**config.mk**
```make
export PLATFORM = asap7
export DESIGN_NAME = junction_scheduler
export DESIGN_NICKNAME = d
export VERILOG_FILES = /design/src/rtl/junction_scheduler.sv
export SDC_FILE = /design/constraint.sdc
export NUM_CORES = 1
export LEC_CHECK = 0
export BUFFER_PORTS_ARGS = -buffer_cell BUFx2_ASAP7_75t_R
export CAP_MARGIN = 25
export CORE_AREA = 0.5 0.5 9.1 6.8
export CORNER = TC
export DETAILED_ROUTE_END_ITERATION = 10
export DIE_AREA = 0 0 9.6 7.3
export REMOVE_ABC_BUFFERS = 1
export SYNTH_ARGS = -nofsm -noshare
export SYNTH_HDL_FRONTEND = slang
export SYNTH_SLANG_ARGS = --single-unit
```
**constraint.sdc**
```tcl
# times in ps, capacitances in fF
create_clock -name clk_i -period 430 [get_ports clk_i]
set_input_delay 64.5 -clock clk_i [delete_from_list [all_inputs] [get_ports clk_i]]
set_output_delay 64.5 -clock clk_i [all_outputs]
set_load 2 [all_outputs]
```
**src/rtl/junction_scheduler.sv**
```systemverilog
// Purpose: two-approach junction sequencer (A main, B side) with a shared pedestrian walk phase.
// Latency: lamps are registered from the next-state decode, so they change on the same edge as the state.
// Backpressure: none; sensors are sampled only at decision edges, and a button press is latched until served.
//
// Ports:
//   clk_i                            system clock
//   rst_ni                           synchronous active-low reset (aborts any phase, drops pending walk)
//   req_a_i / req_b_i                vehicle sensor levels for approach A / B (already synchronised)
//   ped_button_i                     pedestrian button; any high cycle outside WALK latches a request
//   a_red_o a_amber_o a_green_o      approach A lamp lines
//   b_red_o b_amber_o b_green_o      approach B lamp lines
//   walk_o                           pedestrian walk lamp
module junction_scheduler #(
    parameter int GREEN_MIN   = 6,
    parameter int GREEN_MAX   = 12,
    parameter int AMBER_T     = 2,
    parameter int RED_AMBER_T = 2,
    parameter int ALL_RED_T   = 2,
    parameter int WALK_T      = 7,
    parameter int CNT_W       = 8
) (
    input  logic clk_i,
    input  logic rst_ni,
    input  logic req_a_i,
    input  logic req_b_i,
    input  logic ped_button_i,
    output logic a_red_o,
    output logic a_amber_o,
    output logic a_green_o,
    output logic b_red_o,
    output logic b_amber_o,
    output logic b_green_o,
    output logic walk_o
);

    typedef enum logic [2:0] {
        ST_ALL_RED     = 3'd0,
        ST_A_RED_AMBER = 3'd1,
        ST_A_GREEN     = 3'd2,
        ST_A_AMBER     = 3'd3,
        ST_B_RED_AMBER = 3'd4,
        ST_B_GREEN     = 3'd5,
        ST_B_AMBER     = 3'd6,
        ST_WALK        = 3'd7
    } state_t;

    typedef struct packed {
        logic a_red;
        logic a_amber;
        logic a_green;
        logic b_red;
        logic b_amber;
        logic b_green;
        logic walk;
    } lamp_t;

    // Last count value of each timed phase; the phase leaves at the end of that cycle.
    localparam logic [CNT_W-1:0] GMIN_END      = CNT_W'(GREEN_MIN - 1);
    localparam logic [CNT_W-1:0] GMAX_END      = CNT_W'(GREEN_MAX - 1);
    localparam logic [CNT_W-1:0] AMBER_END     = CNT_W'(AMBER_T - 1);
    localparam logic [CNT_W-1:0] RED_AMBER_END = CNT_W'(RED_AMBER_T - 1);
    localparam logic [CNT_W-1:0] ALL_RED_END   = CNT_W'(ALL_RED_T - 1);
    localparam logic [CNT_W-1:0] WALK_END      = CNT_W'(WALK_T - 1);
    localparam logic [CNT_W-1:0] CNT_ONE       = CNT_W'(1);

    state_t           state_q;
    state_t           state_nxt;
    logic [CNT_W-1:0] cnt_q;
    logic [CNT_W-1:0] cnt_nxt;
    logic             ped_pend_q;
    logic             ped_pend_nxt;
    logic             last_a_q;      // 1: A was the most recent green, 0: B
    logic             last_a_nxt;
    lamp_t            lamp_q;

    logic             a_green_exit;
    logic             b_green_exit;
    logic             in_green;
    logic             state_change;

    // Lamp pattern for a state. Both heads default to red so any state not
    // explicitly granting an approach keeps it stopped.
    function automatic lamp_t lamp_decode(input state_t s);
        lamp_t l;
        l       = '0;
        l.a_red = 1'b1;
        l.b_red = 1'b1;
        case (s)
            ST_A_RED_AMBER: l.a_amber = 1'b1;
            ST_A_GREEN: begin
                l.a_red   = 1'b0;
                l.a_green = 1'b1;
            end
            ST_A_AMBER: begin
                l.a_red   = 1'b0;
                l.a_amber = 1'b1;
            end
            ST_B_RED_AMBER: l.b_amber = 1'b1;
            ST_B_GREEN: begin
                l.b_red   = 1'b0;
                l.b_green = 1'b1;
            end
            ST_B_AMBER: begin
                l.b_red   = 1'b0;
                l.b_amber = 1'b1;
            end
            ST_WALK: l.walk = 1'b1;
            default: l.walk = 1'b0;
        endcase
        return l;
    endfunction

    // A green may only end once the minimum has been served and something
    // else wants the junction; it then ends on a traffic gap or at the max.
    // The max compare relies on cnt saturating at GMAX_END while green.
    assign a_green_exit = (cnt_q >= GMIN_END) && (req_b_i || ped_pend_q)
                          && (!req_a_i || (cnt_q == GMAX_END));
    assign b_green_exit = (cnt_q >= GMIN_END) && (req_a_i || ped_pend_q)
                          && (!req_b_i || (cnt_q == GMAX_END));

    assign in_green     = (state_q == ST_A_GREEN) || (state_q == ST_B_GREEN);
    assign state_change = (state_nxt != state_q);

    always_comb begin
        state_nxt = state_q;
        case (state_q)
            ST_ALL_RED: begin
                if (cnt_q == ALL_RED_END) begin
                    // Walk first, then the approach opposite the last green
                    // when it asks, then whoever asks, else rest on main.
                    if (ped_pend_q) begin
                        state_nxt = ST_WALK;
                    end else if (last_a_q && req_b_i) begin
                        state_nxt = ST_B_RED_AMBER;
                    end else if (!last_a_q && req_a_i) begin
                        state_nxt = ST_A_RED_AMBER;
                    end else if (req_a_i) begin
                        state_nxt = ST_A_RED_AMBER;
                    end else if (req_b_i) begin
                        state_nxt = ST_B_RED_AMBER;
                    end else begin
                        state_nxt = ST_A_RED_AMBER;
                    end
                end
            end
            ST_A_RED_AMBER: begin
                if (cnt_q == RED_AMBER_END) state_nxt = ST_A_GREEN;
            end
            ST_A_GREEN: begin
                if (a_green_exit) state_nxt = ST_A_AMBER;
            end
            ST_A_AMBER: begin
                if (cnt_q == AMBER_END) state_nxt = ST_ALL_RED;
            end
            ST_B_RED_AMBER: begin
                if (cnt_q == RED_AMBER_END) state_nxt = ST_B_GREEN;
            end
            ST_B_GREEN: begin
                if (b_green_exit) state_nxt = ST_B_AMBER;
            end
            ST_B_AMBER: begin
                if (cnt_q == AMBER_END) state_nxt = ST_ALL_RED;
            end
            ST_WALK: begin
                if (cnt_q == WALK_END) state_nxt = ST_ALL_RED;
            end
            default: state_nxt = ST_ALL_RED;
        endcase
    end

    always_comb begin
        // Greens hold the count at the max so a long rest never wraps it;
        // every other phase leaves before reaching its own wrap point.
        if (state_change) begin
            cnt_nxt = '0;
        end else if (in_green && (cnt_q == GMAX_END)) begin
            cnt_nxt = cnt_q;
        end else begin
            cnt_nxt = cnt_q + CNT_ONE;
        end

        // Entering WALK serves the request; a press landing on that same
        // edge is covered by the walk about to start.
        ped_pend_nxt = ped_pend_q;
        if (state_change && (state_nxt == ST_WALK)) begin
            ped_pend_nxt = 1'b0;
        end else if (ped_button_i && (state_q != ST_WALK)) begin
            ped_pend_nxt = 1'b1;
        end

        // Only green entries move the alternation pointer; WALK leaves it.
        last_a_nxt = last_a_q;
        if (state_change && (state_nxt == ST_A_GREEN)) begin
            last_a_nxt = 1'b1;
        end else if (state_change && (state_nxt == ST_B_GREEN)) begin
            last_a_nxt = 1'b0;
        end
    end

    always_ff @(posedge clk_i) begin
        if (!rst_ni) begin
            state_q    <= ST_ALL_RED;
            cnt_q      <= '0;
            ped_pend_q <= 1'b0;
            last_a_q   <= 1'b0;
            lamp_q     <= lamp_decode(ST_ALL_RED);
        end else begin
            state_q    <= state_nxt;
            cnt_q      <= cnt_nxt;
            ped_pend_q <= ped_pend_nxt;
            last_a_q   <= last_a_nxt;
            // Lamps are flopped from the next state so they always equal the
            // decode of state_q, without decode glitches on the lamp lines.
            lamp_q     <= lamp_decode(state_nxt);
        end
    end

    assign a_red_o   = lamp_q.a_red;
    assign a_amber_o = lamp_q.a_amber;
    assign a_green_o = lamp_q.a_green;
    assign b_red_o   = lamp_q.b_red;
    assign b_amber_o = lamp_q.b_amber;
    assign b_green_o = lamp_q.b_green;
    assign walk_o    = lamp_q.walk;

endmodule

```
==> impl_metrics.json, run 1 <==
{
  "status": "finished, final reports clean",
  "synth_top_area_share": 0.3325,
  "rows": 23,
  "drc_errors": 0,
  "crit_type": "reg -> reg",
  "clock_sinks": 20,
  "m4WireLength_um": 24,
  "post_dp_cell_area_um2": 19.16,
  "synth_area_leaders": "DFFHQNx1 (33%), AND4x2 (6.0%), NAND2x1 (5.5%), INVx1 (4.7%), AND3x1 (4.5%)",
  "vias_per_cell": 6.083,
  "cts_made_buffers": 3,
  "multi_input_area_um2": 10.02,
  "critPathLaunchType": "flop",
  "synth_comb_area_leader": "simple AND/OR/NAND/NOR gates",
  "yosys.area_share.simple": 0.3234,
  "avgSynthCellArea_um2": 0.1299,
  "drv_slew": 0,
  "irDropWorstVdd_v": 0.003443,
  "synth_fa_ha_area_frac": 0,
  "fp.coreArea_um2": 52.98,
  "endpoint_kind": "flop",
  "wl_m3_um": 127,
  "cts.path.max_buffers": 2,
  "crit_slowest_cell": "DFFHQNx1",
  "die_area_um2": 70.08,
  "cp.required_ps": 465,
  "num_antenna_cells": 0,
  "postCtsResizedCells": 0,
  "port_buffers": 11,
  "yosysTopAreaCell": "DFFHQNx1",
  "ant_nets": 0,
  "gr-total-overflow": 0,
  "ff_latch_area_um2": 5.832,
  "die_x_um": 9.600,
  "finalHoldViolCount": 0,
  "fin_setup_tns_ps": 0,
  "gp_congestion": 0.5125,
  "postCtsHoldBufs": 0,
  "io_pins": 12,
  "seq_area_frac_synth": 0.3325,
  "slowest_delay_ps": 71,
  "worstPathArrival_ps": 419,
  "worstPathCellList": "AND4x2 -> AND5x2 -> OA211x2 -> AO221x2 -> OR3x1 -> AOI221x1 -> AND4x2",
  "grt_max_degree": 18,
  "period_minus_slack_ps": 384.0,
  "synth-seq-cells": 20,
  "layout-drive-gt1-share": 0.3836,
  "maxCapViolations": 0,
  "min_to": "cnt_q[5]$_SDFFE_PP0N_",
  "p_per_area_nw_per_um2": 12240,
  "m2_length_um": 129,
  "netlist_area_um2": 17.54,
  "r2r_end": "cnt_q[2]$_SDFFE_PP0N_",
  "fin_area_um2": 19.45,
  "synthCells": 135,
  "vias": 1168,
  "drtIter0Drc": 20,
  "min_from": "rst_ni",
  "cts_setup_buffers": 0,
  "min_path_type": "in -> reg",
  "synth_xor_area_frac": 0.02743,
  "setup_viol": 0,
  "final_cell_mix": "DFFHQNx1 (20), INVx1 (19), BUFx2 (14), NAND2x1 (11)",
  "grt_pass1_wl_um": 483,
  "cts_tree": "built",
  "synth_compound_area_frac": 0.2203,
  "crit_top_cell": "AND4x2",
  "worst-r2r-cell-count": 7,
  "cts.htree.levels": 1,
  "nFillCells": 266,
  "holdPathStages": 2,
  "first_pass_iters": 2,
  "wl_um": 284,
  "area_delta_synth_final_pct": 10.89,
  "fmax_mhz": 2604,
  "skew_ps": 5.061,
  "grt_pass1_vias": 1073,
  "ys_types": 35,
  "die_h_um": 7.300,
  "nets": 152,
  "hpwl_um": 217.7,
  "routedWlPerCell_um": 1.479,
  "cellLeakagePower_nw": 16.90,
  "reg2reg_slack_ps": 46,
  "clk_latency_ps": 48,
  "synth_warnings": 1,
  "start_util": 0.3310,
  "finalCritPeriodShare": 0.8931,
  "final_common_cell": "DFFHQNx1",
  "root_buffer": "BUFx2",
  "slew-limit-headroom": 0.6082,
  "rsz0062_at_grt": "false",
  "tightest_slew_ps": 125.4,
  "crit_path_max_fanout": 10,
  "clk_pin_slew_ps": 37,
  "grtUsageTotal": 0.05465,
  "reg2reg_from": "cnt_q[5]$_SDFFE_PP0N_"
}
cells by family (layout without fill, tap and decap cells):
| kind of cell | Yosys count | count (layout) |
|---|---|---|
| buf+inv | 27 | 38 |
| simple gates | 55 | 55 |
| xor+xnor | 3 | 3 |
| compound gates | 30 | 30 |
| flops | 20 | 20 |
worst max-delay path, delay by kind of cell (launching register included):
kind | cells | cell delay, ps
simple gates | 4 | 163
compound gates | 3 | 135
flops | 1 | 71
how the worst max path moves through the flow:
stage	start	to	slack, ps	depth (start not counted)
after floorplan	cnt_q[5]$_SDFFE_PP0N_	cnt_q[2]$_SDFFE_PP0N_	72	7
after global routing	cnt_q[5]$_SDFFE_PP0N_	cnt_q[6]$_SDFFE_PP0N_	35	7
final	cnt_q[5]$_SDFFE_PP0N_	cnt_q[2]$_SDFFE_PP0N_	46	7
after global placement	cnt_q[5]$_SDFFE_PP0N_	cnt_q[2]$_SDFFE_PP0N_	55	7
after detailed placement	cnt_q[5]$_SDFFE_PP0N_	cnt_q[2]$_SDFFE_PP0N_	48	7
after CTS	cnt_q[5]$_SDFFE_PP0N_	cnt_q[6]$_SDFFE_PP0N_	46	7
report_power, final:
group / switching [mW] / leakage (nW) / internal, mW / total (mW)
Sequential: 0.0137 / 4.42 / 0.0768 / 0.0905
Clock: 0.0177 / 0.281 / 0.00822 / 0.0259
Combinational: 0.0672 / 12.2 / 0.0543 / 0.122
through the flow:
step,hold slack [ps],setup slack (ps),instances,utilization,total power [mW]
final,49.39,45.96,192,0.3671,0.2380
after global routing,47.42,34.62,192,0.3671,0.2481
after CTS,48.07,45.61,192,0.3671,0.2393
after detailed placement,72.37,47.61,188,0.3616,0.2154
after global placement,70.47,54.52,188,0.3616,0.2143
after floorplan,66.35,71.95,128,-,0.1926
metal layers:
layer / global-route usage / vias to the layer above / share of wire
M5: 0.005833 / 0 / 0.0035
M7: 0 / - / 0
M1: - / 494 / -
M3: 0.09986 / 51 / 0.45
M6: 0 / 0 / 0
M2: 0.1370 / 620 / 0.45
M4: 0.02288 / 3 / 0.085
synth_stat cells:
library cell  count
OR4x2             1
AND4x2            9
BUFx6f            1
BUFx4f            1
OA21x2            4
OR2x4             2
NAND3x1           1
AO21x1            7
NAND2x1          11
BUFx2             1
OR4x1             1
AO31x2            1
BUFx3             2
AND3x1            9
AND2x2            7
BUFx8             1
OAI21x1           3
AO32x1            1
AOI211x1          1
AO221x2           1
AO221x1           1
AOI21x1           2
OR2x2             1
AO211x2           1
NOR2x1            5
INVx1            19
DFFHQNx1         20
AND4x1            1
OA211x2           5
OR3x1             5
BUFx4             1
AOI221x1          3
AND5x2            2
INVx3             1
XOR2x2            3
cell type report:
type                       count  area share
clock buffer                   3     0.01124
tap                           46     0.06897
inverter                      20     0.04648
multi-input combinational     88      0.5150
sequential                    20      0.2999
timing repair buffer          14     0.05472
clock inverter                 1    0.003748
state kept, by name, indices dropped and copies added (netlist names):
name        cells
b_green_o       1
ped_pend_q      1
b_amber_o       1
last_a_q        1
b_red_o         1
walk_o          1
state_q         3
a_amber_o       1
a_green_o       1
cnt_q           8
a_red_o         1
Note: power is estimated with default switching activity, not from simulation.
==> inputs of run 2 (changes only) <==
--- a/config.mk
+++ b/config.mk
@@ -11,7 +11,6 @@
 export CORNER = TC
 export DETAILED_ROUTE_END_ITERATION = 10
 export DIE_AREA = 0 0 9.6 7.3
-export REMOVE_ABC_BUFFERS = 1
 export SYNTH_ARGS = -nofsm -noshare
 export SYNTH_HDL_FRONTEND = slang
 export SYNTH_SLANG_ARGS = --single-unit
==> impl_metrics.json, run 2 (synthesis results as in run 1) <==
{
  "period_minus_slack_ps": 387.3,
  "cts.path.max_buffers": 2,
  "fmax_mhz": 2582,
  "endpoint_kind": "flop",
  "finalHoldViolCount": 0,
  "irDropWorstVdd_v": 0.002952,
  "start_util": 0.3310,
  "vias": 1228,
  "worstPathArrival_ps": 422,
  "grtUsageTotal": 0.05884,
  "drc_errors": 0,
  "p_per_area_nw_per_um2": 12380,
  "syn-num-nets": 140,
  "gp_congestion": 0.5047,
  "dp.cells": 188,
  "crit_type": "reg -> reg",
  "vias_per_cell": 6.396,
  "grt_max_degree": 18,
  "cts_setup_buffers": 0,
  "final_common_cell": "DFFHQNx1",
  "tightest_slew_ps": 98.06,
  "cts.htree.levels": 1,
  "drv_slew": 0,
  "num_antenna_cells": 0,
  "postCtsResizedCells": 0,
  "die_x_um": 9.600,
  "nFillCells": 246,
  "place_ws_ps": 46.29,
  "cellLeakagePower_nw": 16.86,
  "critical-path-top-delay-family": "simple AND/OR/NAND/NOR gates",
  "whs_ps": 49.56,
  "switchingPower_uw": 100.5,
  "gr-total-overflow": 0,
  "slew-limit-headroom": 0.6936,
  "first_pass_iters": 2,
  "largest_reg_flops": 8,
  "cts_made_buffers": 3,
  "regMostFlops": "cnt_q",
  "p_sw_frac": 0.4173,
  "routedWlPerCell_um": 1.573,
  "drtIter0Drc": 55,
  "setup_viol": 0,
  "crit_top_cell": "AND4x2",
  "fin_cells": 192,
  "crit_path_max_fanout": 10,
  "postCtsHoldBufs": 0,
  "final_cell_mix": "DFFHQNx1 (20), INVx1 (19), BUFx2 (14), NAND2x1 (11)",
  "crit_slowest_cell": "DFFHQNx1",
  "power_frac_seq": 0.370,
  "ant_nets": 0,
  "slowest_delay_ps": 71,
  "layout-drive-gt1-share": 0.3836,
  "power_frac_comb": 0.522,
  "die_h_um": 7.300,
  "status": "finished, final reports clean",
  "rsz0062_at_grt": "false",
  "grt_pass1_vias": 1129,
  "p_clk_frac": 0.108,
  "root_buffer": "BUFx2",
  "grt_pass1_wl_um": 511,
  "area_delta_synth_final_pct": 10.89,
  "finalCritPeriodShare": 0.9008,
  "rows": 23,
  "cts_tree": "built",
  "largestRegisters": "cnt_q: 8 flops, state_q: 3 flops",
  "min_path_type": "in -> reg",
  "die_area_um2": 70.08,
  "worstPathCellList": "AND4x2 -> AND5x2 -> OA211x2 -> AO221x2 -> OR3x1 -> AOI221x1 -> AND4x2",
  "cp.required_ps": 465,
  "clk_pin_slew_ps": 36,
  "critPathLaunchType": "flop",
  "clock_sinks": 20,
  "worst-path-buf-inv": 0,
  "intPower_uw": 140.3,
  "wl_um": 302,
  "fin_setup_tns_ps": 0,
  "maxCapViolations": 0,
  "hpwl_um": 229.8,
  "worst_slack_ps": 42.68,
  "skew_ps": 4.171,
  "nets": 152,
  "io_pins": 12,
  "port_buffers": 11,
  "fp.coreArea_um2": 52.98,
  "clk_latency_ps": 48
}
-- run 2: worst paths after layout --
kind / startpoint / end / slack (ps) / cells after the start
min reg2reg: cnt_q[4]$_SDFFE_PP0N_ / cnt_q[4]$_SDFFE_PP0N_ / 71 / 2
max reg2reg: cnt_q[5]$_SDFFE_PP0N_ / cnt_q[6]$_SDFFE_PP0N_ / 43 / 7
max: cnt_q[5]$_SDFFE_PP0N_ / cnt_q[6]$_SDFFE_PP0N_ / 43 / 7
min: ped_button_i / ped_pend_q$_SDFFE_PP0P_ / 50 / 4
-- run 2: through the flow --
step | power, mW | utilization | area (um^2)
floorplan | 0.2012 | - | 17.54
global placement | 0.2155 | 0.3616 | 19.16
detailed placement | 0.2174 | 0.3616 | 19.16
CTS | 0.2422 | 0.3671 | 19.45
global route | 0.2509 | 0.3671 | 19.45
finish | 0.2408 | 0.3671 | 19.45
-- run 2: layout make-up --
| type | count | area, um^2 | area share |
|---|---|---|---|
| Multi-Input combinational cell | 88 | 10.02 | 0.5150 |
| Sequential cell | 20 | 5.832 | 0.2999 |
| Tap cell | 46 | 1.341 | 0.06897 |
| Timing Repair Buffer | 14 | 1.064 | 0.05472 |
| Inverter | 20 | 0.9040 | 0.04648 |
| Clock buffer | 3 | 0.2187 | 0.01124 |
| Clock inverter | 1 | 0.07290 | 0.003748 |
-- run 2: tightest hold or removal path: stages --
cell      delay, ps
BUFx2            15
INVx1             7
AO21x1           15
AOI221x1         14
-- run 2: power groups by stage --
stage | clock network [mW] | registers (mW) | logic (mW)
after floorplan | 0 | 0.0868 | 0.114
after detailed placement | 0 | 0.0919 | 0.126
after global placement | 0 | 0.0919 | 0.124
final | 0.0260 | 0.0891 | 0.126
after CTS | 0.0272 | 0.0891 | 0.126
after global routing | 0.0288 | 0.0901 | 0.132
-- run 2: routing by layer --
layer	global-route usage	routed length, um	up-vias
M7	0	0	-
M6	0	0	0
M5	0.007777	1	0
M4	0.02107	22	2
M3	0.1123	139	52
M2	0.1439	138	680
M1	-	-	494
==> inputs of run 3 (changes only) <==
--- a/config.mk
+++ b/config.mk
@@ -7,10 +7,10 @@
 export LEC_CHECK = 0
 export BUFFER_PORTS_ARGS = -buffer_cell BUFx2_ASAP7_75t_R
 export CAP_MARGIN = 25
-export CORE_AREA = 0.5 0.5 9.1 6.8
+export CORE_AREA = 1.2 1.2 9.8 7.5
 export CORNER = TC
 export DETAILED_ROUTE_END_ITERATION = 10
-export DIE_AREA = 0 0 9.6 7.3
+export DIE_AREA = 0 0 11 8.7
 export SYNTH_ARGS = -nofsm -noshare
 export SYNTH_HDL_FRONTEND = slang
 export SYNTH_SLANG_ARGS = --single-unit
==> impl_metrics.json, run 3 (synthesis results as in run 1) <==
{
  "fp.coreArea_um2": 50.68,
  "switchingPower_uw": 99.16,
  "finalHoldViolCount": 0,
  "p_sw_frac": 0.4140,
  "crit_slowest_cell": "DFFHQNx1",
  "fin_setup_tns_ps": 0,
  "largest_reg_flops": 8,
  "gp_congestion": 0.5285,
  "cts_tree": "built",
  "syn-num-nets": 140,
  "status": "finished, final reports clean",
  "clk_pin_slew_ps": 36,
  "crit_top_cell": "AND4x2",
  "vias": 1161,
  "period_minus_slack_ps": 383.5,
  "rows": 22,
  "power_frac_comb": 0.518,
  "wl_um": 286,
  "die_area_um2": 95.70,
  "slew-limit-headroom": 0.6816,
  "grtUsageTotal": 0.03907,
  "drc_errors": 0,
  "root_buffer": "BUFx2",
  "worstPathCellList": "AND4x2 -> AND5x2 -> OA211x2 -> AO221x2 -> OR3x1 -> AOI221x1 -> AND4x2",
  "gr-total-overflow": 0,
  "cellLeakagePower_nw": 16.86,
  "min_path_type": "in -> reg",
  "ant_nets": 0,
  "worst-path-buf-inv": 0,
  "routedWlPerCell_um": 1.505,
  "reg2reg_slack_ps": 46,
  "hpwl_um": 225.6,
  "grt_pass1_wl_um": 502,
  "largestRegisters": "cnt_q: 8 flops, state_q: 3 flops",
  "first_pass_iters": 4,
  "worstPathArrival_ps": 419,
  "vias_per_cell": 6.111,
  "layout-drive-gt1-share": 0.3836,
  "clk_latency_ps": 48,
  "intPower_uw": 140.3,
  "cts_made_buffers": 3,
  "grt_max_degree": 18,
  "maxCapViolations": 0,
  "fmax_mhz": 2607,
  "cts_setup_buffers": 0,
  "start_util": 0.3461,
  "crit_type": "reg -> reg",
  "area_delta_synth_final_pct": 10.56,
  "endpoint_kind": "flop",
  "grt_pass1_vias": 1083,
  "postCtsHoldBufs": 0,
  "crit_path_max_fanout": 10,
  "setup_viol": 0,
  "tightest_slew_ps": 101.9,
  "num_antenna_cells": 0,
  "rsz0062_at_grt": "false",
  "cts.htree.levels": 1,
  "nets": 152,
  "critical-path-top-delay-family": "simple AND/OR/NAND/NOR gates",
  "power_frac_seq": 0.374,
  "regMostFlops": "cnt_q",
  "skew_ps": 3.900,
  "postCtsResizedCells": 0,
  "p_clk_frac": 0.109,
  "cts.path.max_buffers": 2,
  "p_per_area_nw_per_um2": 12350,
  "cp.required_ps": 465,
  "critPathLaunchType": "flop",
  "drtIter0Drc": 37,
  "die_x_um": 11,
  "finalPower_uw": 239.5,
  "final_common_cell": "DFFHQNx1",
  "io_pins": 12,
  "port_buffers": 11,
  "irDropWorstVdd_v": 0.003052,
  "clock_sinks": 20,
  "final_cell_mix": "DFFHQNx1 (20), INVx1 (19), BUFx2 (14), NAND2x1 (11)",
  "die_h_um": 8.700,
  "slowest_delay_ps": 71,
  "finalCritPeriodShare": 0.8920,
  "drv_slew": 0
}
==> run 3: cell type report <==
cell class	count	area (um^2)
Fill cell	243	31.29
Multi-Input combinational cell	88	10.02
Sequential cell	20	5.832
Tap cell	44	1.283
Timing Repair Buffer	14	1.064
Inverter	20	0.9040
Clock buffer	3	0.2187
Clock inverter	1	0.07290
==> run 3: path summary, 6_finish.rpt <==
check	startpoint	end	cells after the start
worst max-delay path	cnt_q[5]$_SDFFE_PP0N_	cnt_q[6]$_SDFFE_PP0N_	7
worst min-delay path	ped_button_i	ped_pend_q$_SDFFE_PP0P_	4
worst max register to register	cnt_q[5]$_SDFFE_PP0N_	cnt_q[6]$_SDFFE_PP0N_	7
worst min register to register	cnt_q[6]$_SDFFE_PP0N_	cnt_q[6]$_SDFFE_PP0N_	2
==> run 3: worst reg2reg max path, delay by kind of cell, from the launching register on <==
kind,cells,stage delay (ps)
compound gates,3,137
simple gates,4,164
flops,1,71
==> run 3: through the flow <==
stage	area, um^2	setup WS (ps)	hold slack [ps]	util	instances
2_1_floorplan	17.54	72.84	68.50	-	135
3_3_place_gp	19.10	54.71	71.58	0.3769	186
3_5_place_dp	19.10	46.53	72.73	0.3769	186
4_1_cts	19.39	44.79	45.82	0.3826	190
5_1_grt	19.39	34.10	48.15	0.3826	190
6_report	19.39	46.45	47.65	0.3826	190
==> run 3: routing by layer <==
metal | global-route usage | wire (um) | vias to the layer above
M1 | - | - | 494
M2 | 0.1031 | 139 | 604
M3 | 0.06466 | 119 | 58
M4 | 0.01747 | 25 | 5
M5 | 0.005229 | 2 | 0
M6 | 0 | 0 | 0
M7 | 0 | 0 | -
==> run 3: power by group through the flow <==
stage | clock, mW | combinational [mW] | sequential, mW
4_1_cts | 0.0268 | 0.124 | 0.0895
2_1_floorplan | 0 | 0.114 | 0.0868
3_3_place_gp | 0 | 0.124 | 0.0922
5_1_grt | 0.0286 | 0.132 | 0.0906
6_report | 0.0260 | 0.124 | 0.0895
3_5_place_dp | 0 | 0.125 | 0.0922
